File: config.mk
export PLATFORM = asap7
export DESIGN_NAME = exec_muldiv
export DESIGN_NICKNAME = d
export VERILOG_FILES = /design/src/rtl/exec_muldiv_pkg.sv /design/src/rtl/exec_muldiv_div_iter.sv /design/src/rtl/exec_muldiv.sv
export SDC_FILE = /design/constraint.sdc
export NUM_CORES = 2
export LEC_CHECK = 0
export ABC_AREA = 1
export CAP_MARGIN = 20
export CORE_MARGIN = 1.2
export CORE_UTILIZATION = 60
export CORNER = TC
export DETAILED_ROUTE_END_ITERATION = 10
export DONT_BUFFER_PORTS = 1
export HOLD_SLACK_MARGIN = 8.0
export PLACE_DENSITY = 0.88
export SYNTH_ARGS = -nofsm -noshare
export SYNTH_HDL_FRONTEND = slang
export SYNTH_SLANG_ARGS = --single-unit
File: constraint.sdc
# times in ps, capacitances in fF
create_clock -name clk -period 1125 [get_ports clk]
set_input_delay 168.75 -clock clk [delete_from_list [all_inputs] [get_ports clk]]
set_output_delay 168.75 -clock clk [all_outputs]
set_load 1 [all_outputs]
File: src/rtl/exec_muldiv_pkg.sv
// Shared types for the multiply/divide execute unit.
//   muldiv_op_t    : M-extension op, encoded as its funct3
//   muldiv_state_t : sequencing FSM states
//   div_signed()   : true for the signed divide/remainder ops
package exec_muldiv_pkg;

   typedef enum logic [2:0] {
      OP_MUL    = 3'd0,
      OP_MULH   = 3'd1,
      OP_MULHSU = 3'd2,
      OP_MULHU  = 3'd3,
      OP_DIV    = 3'd4,
      OP_DIVU   = 3'd5,
      OP_REM    = 3'd6,
      OP_REMU   = 3'd7
   } muldiv_op_t;

   typedef enum logic [2:0] {
      ST_IDLE,
      ST_MUL,
      ST_DIV,
      ST_SPEC,
      ST_FIX,
      ST_DONE
   } muldiv_state_t;

   function automatic logic div_signed(input muldiv_op_t o);
      return (o == OP_DIV) || (o == OP_REM);
   endfunction

endpackage

File: src/rtl/exec_muldiv_div_iter.sv
// Restoring radix-2 divider core, one quotient bit per cycle on unsigned
// magnitudes.
// Ports:
//   clk, rstn            clock, async active-low reset
//   start                load dividend/divisor and begin XLEN iterations
//   kill                 abandon the division in progress
//   dividend, divisor    unsigned operands (sampled on start)
//   quotient, remainder  results, final after the last iteration
//   done                 high during the cycle whose clock edge performs the
//                        final iteration (results are final the next cycle)
module exec_muldiv_div_iter #(
   parameter int unsigned XLEN = 32
) (
   input  logic            clk,
   input  logic            rstn,
   input  logic            start,
   input  logic            kill,
   input  logic [XLEN-1:0] dividend,
   input  logic [XLEN-1:0] divisor,
   output logic [XLEN-1:0] quotient,
   output logic [XLEN-1:0] remainder,
   output logic            done
);

   localparam int unsigned CW = $clog2(XLEN) + 1;

   logic [CW-1:0]   cnt;
   logic [XLEN-1:0] dsr;
   logic [XLEN:0]   r_sh;
   logic [XLEN-1:0] diff;
   logic            fits;

   // The quotient register starts out holding the dividend and shifts it
   // out MSB-first into the partial remainder while quotient bits shift in.
   always_comb begin
      r_sh = {remainder, quotient[XLEN-1]};
      fits = (r_sh >= {1'b0, dsr});
      // Only used when fits: the true difference is below dsr, so it fits.
      diff = r_sh[XLEN-1:0] - dsr;
   end

   assign done = (cnt == CW'(1));

   always_ff @(posedge clk or negedge rstn) begin
      if (!rstn) begin
         cnt       <= '0;
         dsr       <= '0;
         quotient  <= '0;
         remainder <= '0;
      end else if (kill) begin
         cnt <= '0;
      end else if (start) begin
         cnt       <= CW'(XLEN);
         dsr       <= divisor;
         quotient  <= dividend;
         remainder <= '0;
      end else if (cnt != '0) begin
         cnt       <= cnt - CW'(1);
         quotient  <= {quotient[XLEN-2:0], fits};
         remainder <= fits ? diff : r_sh[XLEN-1:0];
      end
   end

endmodule

File: src/rtl/exec_muldiv.sv
// Multi-cycle execute unit for the M extension: MUL/MULH/MULHSU/MULHU,
// DIV/DIVU/REM/REMU, with valid/ready handshakes and flush.
// Ports:
//   clk, rstn             clock, async active-low reset
//   in_valid, in_ready    op handshake (in_ready only in IDLE)
//   op, src0, src1, rd_in op code, rs1/rs2 operands, destination tag
//   flush                 kill any op in flight; blocks a same-cycle accept
//   out_valid, out_ready  result handshake
//   result, rd            registered result and destination tag
//   busy                  unit is not IDLE
module exec_muldiv
   import exec_muldiv_pkg::*;
#(
   parameter int unsigned XLEN        = 32,
   parameter int unsigned MUL_LATENCY = 2,
   parameter int unsigned RD_W        = 6
) (
   input  logic            clk,
   input  logic            rstn,
   input  logic            in_valid,
   output logic            in_ready,
   input  muldiv_op_t      op,
   input  logic [XLEN-1:0] src0,
   input  logic [XLEN-1:0] src1,
   input  logic [RD_W-1:0] rd_in,
   input  logic            flush,
   output logic            out_valid,
   input  logic            out_ready,
   output logic [XLEN-1:0] result,
   output logic [RD_W-1:0] rd,
   output logic            busy
);

   localparam int unsigned     MCW       = $clog2(MUL_LATENCY + 1);
   localparam logic [MCW-1:0]  MCNT_LAST = MCW'((MUL_LATENCY > 1) ? (MUL_LATENCY - 2) : 0);
   localparam logic [XLEN-1:0] MOST_NEG  = {1'b1, {(XLEN-1){1'b0}}};

   muldiv_state_t   state, state_d;
   muldiv_op_t      op_q;
   logic [XLEN-1:0] a_q, b_q, mul_q;
   logic [MCW-1:0]  mcnt;

   logic            accept, div_start, res_we;
   logic [XLEN-1:0] res_d;

   // ---------------- multiplier ----------------
   logic              s0_sx, s1_sx;
   logic [2*XLEN-1:0] a_ext, b_ext, prod;
   logic [XLEN-1:0]   mul_sel;

   always_comb begin
      s0_sx   = (op == OP_MULH) || (op == OP_MULHSU);
      s1_sx   = (op == OP_MULH);
      a_ext   = {{XLEN{s0_sx & src0[XLEN-1]}}, src0};
      b_ext   = {{XLEN{s1_sx & src1[XLEN-1]}}, src1};
      prod    = a_ext * b_ext;
      mul_sel = (op == OP_MUL) ? prod[XLEN-1:0] : prod[2*XLEN-1:XLEN];
   end

   // ---------------- divider operand prep ----------------
   logic            sdiv, special;
   logic [XLEN-1:0] dvd_mag, dvs_mag;
   logic [XLEN-1:0] quo, rem;
   logic            div_done;

   always_comb begin
      sdiv    = div_signed(op);
      dvd_mag = (sdiv && src0[XLEN-1]) ? ('0 - src0) : src0;
      dvs_mag = (sdiv && src1[XLEN-1]) ? ('0 - src1) : src1;
      special = (src1 == '0) || (sdiv && (src0 == MOST_NEG) && (src1 == '1));
   end

   exec_muldiv_div_iter #(.XLEN(XLEN)) u_div (
      .clk       (clk),
      .rstn      (rstn),
      .start     (div_start),
      .kill      (flush),
      .dividend  (dvd_mag),
      .divisor   (dvs_mag),
      .quotient  (quo),
      .remainder (rem),
      .done      (div_done)
   );

   // Special-case and sign-fixed results, from the latched op/operands.
   // op bit 1 separates REM/REMU from DIV/DIVU.
   logic [XLEN-1:0] spec_res, fix_res;

   always_comb begin
      if (b_q == '0) spec_res = op_q[1] ? a_q : '1;
      else           spec_res = op_q[1] ? '0  : a_q;
   end

   always_comb begin
      case (op_q)
         OP_DIV:  fix_res = (a_q[XLEN-1] ^ b_q[XLEN-1]) ? ('0 - quo) : quo;
         OP_REM:  fix_res = a_q[XLEN-1] ? ('0 - rem) : rem;
         OP_REMU: fix_res = rem;
         default: fix_res = quo;
      endcase
   end

   // ---------------- FSM ----------------
   always_ff @(posedge clk or negedge rstn) begin
      if (!rstn) state <= ST_IDLE;
      else       state <= state_d;
   end

   always_comb begin
      state_d   = state;
      accept    = 1'b0;
      div_start = 1'b0;
      res_we    = 1'b0;
      res_d     = mul_q;
      case (state)
         ST_IDLE: begin
            if (in_valid && !flush) begin
               accept = 1'b1;
               if (!op[2]) begin
                  // Single-cycle latency skips the MUL wait state entirely.
                  if (MUL_LATENCY == 1) begin
                     state_d = ST_DONE;
                     res_we  = 1'b1;
                     res_d   = mul_sel;
                  end else begin
                     state_d = ST_MUL;
                  end
               end else if (special) begin
                  state_d = ST_SPEC;
               end else begin
                  state_d   = ST_DIV;
                  div_start = 1'b1;
               end
            end
         end
         ST_MUL: begin
            if (mcnt == MCNT_LAST) begin
               state_d = ST_DONE;
               res_we  = 1'b1;
               res_d   = mul_q;
            end
         end
         ST_DIV: begin
            if (div_done) state_d = ST_FIX;
         end
         ST_SPEC: begin
            state_d = ST_DONE;
            res_we  = 1'b1;
            res_d   = spec_res;
         end
         ST_FIX: begin
            state_d = ST_DONE;
            res_we  = 1'b1;
            res_d   = fix_res;
         end
         ST_DONE: begin
            if (out_ready) state_d = ST_IDLE;
         end
         default: state_d = ST_IDLE;
      endcase
      if (flush && (state != ST_IDLE)) begin
         state_d = ST_IDLE;
         res_we  = 1'b0;
      end
   end

   // ---------------- datapath registers ----------------
   always_ff @(posedge clk or negedge rstn) begin
      if (!rstn) begin
         op_q   <= OP_MUL;
         a_q    <= '0;
         b_q    <= '0;
         rd     <= '0;
         mul_q  <= '0;
         mcnt   <= '0;
         result <= '0;
      end else begin
         if (accept) begin
            op_q  <= op;
            a_q   <= src0;
            b_q   <= src1;
            rd    <= rd_in;
            mul_q <= mul_sel;
            mcnt  <= '0;
         end else if (state == ST_MUL) begin
            mcnt <= mcnt + MCW'(1);
         end
         if (res_we) result <= res_d;
      end
   end

   assign in_ready  = (state == ST_IDLE);
   assign busy      = (state != ST_IDLE);
   assign out_valid = (state == ST_DONE);

endmodule
==> parameters.txt <==
Parameter                              Value

Logic synthesis
  Share of async-settable or async-resettable flops after synthesis    100%
  Cells after Synth    7513
  Top FF cell, synth    DFFASRHQNx1
  Most frequently used cell type in the post-synthesis netlist    INVx1
  Synthesis-stage register bit count    244
  Per-instance average area after synthesis    0.108 um^2
  Top cell type's share of synthesized area    25.7%
  List of most frequent post-synthesis cells    2116 x INVx1, 1305 x AND2x2, 1020 x FAx1
  Count of cell types in the netlist    45
  Mapped Area    809 um^2
  Yosys warnings    1
  Area contributors post-synth    FAx1 26%, AND2x2 14%, INVx1 11%
  Seq/Total Area, Yosys    11.4%
  Largest area contributor in the netlist    FAx1

Critical path
  Max Fanout on Critical Path    37
  Reg2reg end    u_div.remainder[6]
  Cell with the largest stage delay on the worst path    FAx1
  Setup crit start    src0[10]
  Crit path DAT    1173 ps
  Critical R2R Launch    u_div.quotient[31]
  Most common cell type on the critical path    FAx1
  Data required time at the worst endpoint    1184 ps
  CP Capture Type    register
  Internal reg-to-reg setup slack    434 ps
  Crit Path Class    in2reg
  Crit start category    primary input
  CP peak stage delay    64 ps
  Reg2Reg Depth    20

Clocking
  Maximum buffer depth of the clock tree    3
  TritonCTS sink count    244
  Post-CTS clock slew at the launch and capture registers of the worst setup and hold paths    18 ps
  CTS Root Buffer Type    BUFx8
  Num CTS Buffers    14
  CTS tree    done
  Latest clock arrival within the worst-skew pair    87 ps
  Number of H-tree levels    1
  CTS Hold Bufs    0

Global routing
  Vias in the first global route    58000
  GR Overflow Total    0
  First-pass GRT wire length    30600 um
  Total GRT Usage    15.6%
  Pin count of the biggest net entering global routing    245

Timing
  Worst-case clock skew    10.1 ps
  Slew @ Worst Pin    375 ps
  Share of the clock period used by the worst path    99.0%
  Fin crit period    1114 ps
  FMAX    0.898 GHz
  Setup-violating endpoint count in the final report    0
  Max-slew violations    74
  Hold Fails Final Rpt    0
  Max-slew headroom at the worst pin    -17.0%
  Unrepaired setup endpoints after global routing    yes
  Min setup slack post-route    11.1 ps

Placement
  Final Wtd Congestion    0.676
  Placement Cell Area    818 um^2
  Placed instance count    7890
  Buffers on Ports    0
  Worst setup timing slack at the placement stage    -65.7 ps
  Final HPWL from detailed placement    15400 um

Floorplan
  Placement Rows    135
  Initial cell density of the core    60.5%
  Vertical extent of the die    39.1 um
  IO Count    119
  Floorplan core area    1340 um^2
  X dimension of the die    39.1 um
  Die area    1530 um^2

Finish
  Finished Cell Area    825 um^2
  Number of nets in the layout    8679
  End-of-flow core utilization    61.8%
  Antenna diode count    0
  Share of post-route cells with drive strength above 1    29.1%
  Syn-to-layout area delta    2.00%
  Non-filler cells, final    7927

Route
  Number of nets with antenna violations after detailed routing    0
  Vias    59100
  Routed vias/inst    7.46
  Post-detailed-route DRC marker count    0
  Total routed wirelength    19800 um
  Length of the first detailed-routing pass in iterations    4
  M2 Wirelength    4430 um
  Number of DRC markers in iteration 0    1562
  WL M4    3690 um
  M3 Routed Length    10500 um
  Per-cell routed wire length    2.49 um

Min path
  Origin of the worst min-delay path    mul_q[3]
  Worst Hold Path EP    mul_q[3]
  Hold Path Class    reg2reg
  Cell count of the worst hold path    1

Job
  Max-cap violation count    0

Run status
  Violated checks    slew limit
  Result of the run    finished, violations left
## sequential cells by signal, indices dropped and copies added (netlist names)
name,count
u_div.remainder,32
result,32
b_q,32
u_div.quotient,32
rd,6
u_div.cnt,6
mul_q,32
state,3
u_div.dsr,32
a_q,32
op_q,3
mcnt,2
## logic make-up after synthesis
| family | share of synthesized area [%] |
|---|---|
| buffers and inverters | 15.1 |
| flip-flops | 11.4 |
| AND/OR/NAND/NOR | 24.0 |
| AO/OA/AOI/OAI | 13.4 |
| other | 0.00541 |
| adder cells (fa/ha/maj) | 25.9 |
| XOR/XNOR | 10.1 |
## worst max-delay path: cells and delay by family
| family | cells | cell delay (ps) |
|---|---|---|
| AO/OA/AOI/OAI | 12 | 235 |
| XOR/XNOR | 2 | 83 |
| adder cells (fa/ha/maj) | 7 | 313 |
| buffers and inverters | 8 | 150 |
| AND/OR/NAND/NOR | 8 | 191 |
## metrics by stage
stage	hold WS [ps]	TNS, ps
after floorplan	54.8	-918
after global placement	57.3	-702
after detailed placement	57.4	-1183
after CTS	57.0	0
after global routing	58.2	-120
final	56.9	0
## what timing repair did
action | CTS | global route
setup buffers | 0 | 13
endpoints found under the setup margin | 0 | 15
endpoints found under the hold margin | 0 | 0
gates resized for setup | 0 | 2
## worst max-delay path by stage
stage	cells past startpoint	slack, ps	endpoint
after global placement	37	-52	mul_q[30]
final	37	11	mul_q[14]
after CTS	37	17	mul_q[24]
after detailed placement	37	-66	mul_q[30]
after global routing	37	-17	mul_q[14]
after floorplan	40	-84	mul_q[10]
## final cells by class
type / count / area (um^2)
clock inverter: 7 / 1.04
timing repair buffer: 203 / 18.9
multi-input combinational: 4751 / 595
fill: 5733 / 511
inverter: 2123 / 93.0
tap: 338 / 9.86
sequential: 244 / 92.5
clock buffer: 17 / 4.65
tie: 244 / 10.7
## routing by layer
metal | up-vias | share of wire, % | GRT usage, %
M5 | 58 | 5.7 | 4.84
M4 | 747 | 19 | 5.10
M1 | 19600 | - | -
M2 | 32800 | 22 | 30.8
M3 | 5965 | 53 | 34.9
M7 | - | 0.16 | 0.203
M6 | 8 | 0.24 | 0.00402
## cell usage in the layout (no fill, tap or decap), types with 9 or more instances in the layout
cell / synthesis / layout
OA21x2: 70 / 70
OR2x2: 14 / 14
AOI22x1: 46 / 46
AO21x1: 491 / 488
NOR2x1: 395 / 395
INVx1: 2116 / 2113
OA211x2: 40 / 40
AND5x1: 18 / 18
INVx2: 7 / 9
DFFASRHQNx1: 244 / 244
AND2x2: 1305 / 1302
OAI21x1: 136 / 136
XOR2x2: 437 / 437
AO22x1: 13 / 13
NAND2x1: 214 / 214
MAJx2: 13 / 13
AND3x1: 132 / 131
OR3x1: 47 / 47
XNOR2x2: 72 / 72
BUFx6f: 2 / 19
AND4x1: 20 / 20
AO32x1: 57 / 57
TIEHIx1: 1 / 244
FAx1: 1020 / 1020
AO221x1: 21 / 21
AOI21x1: 112 / 112
BUFx16f: 0 / 12
BUFx3: 9 / 184
OAI22x1: 27 / 27
NAND3x1: 10 / 10
Power is left out: the tool's default activity adds up to more than one toggle a clock period on the data nets, which glitch-free logic cannot reach.
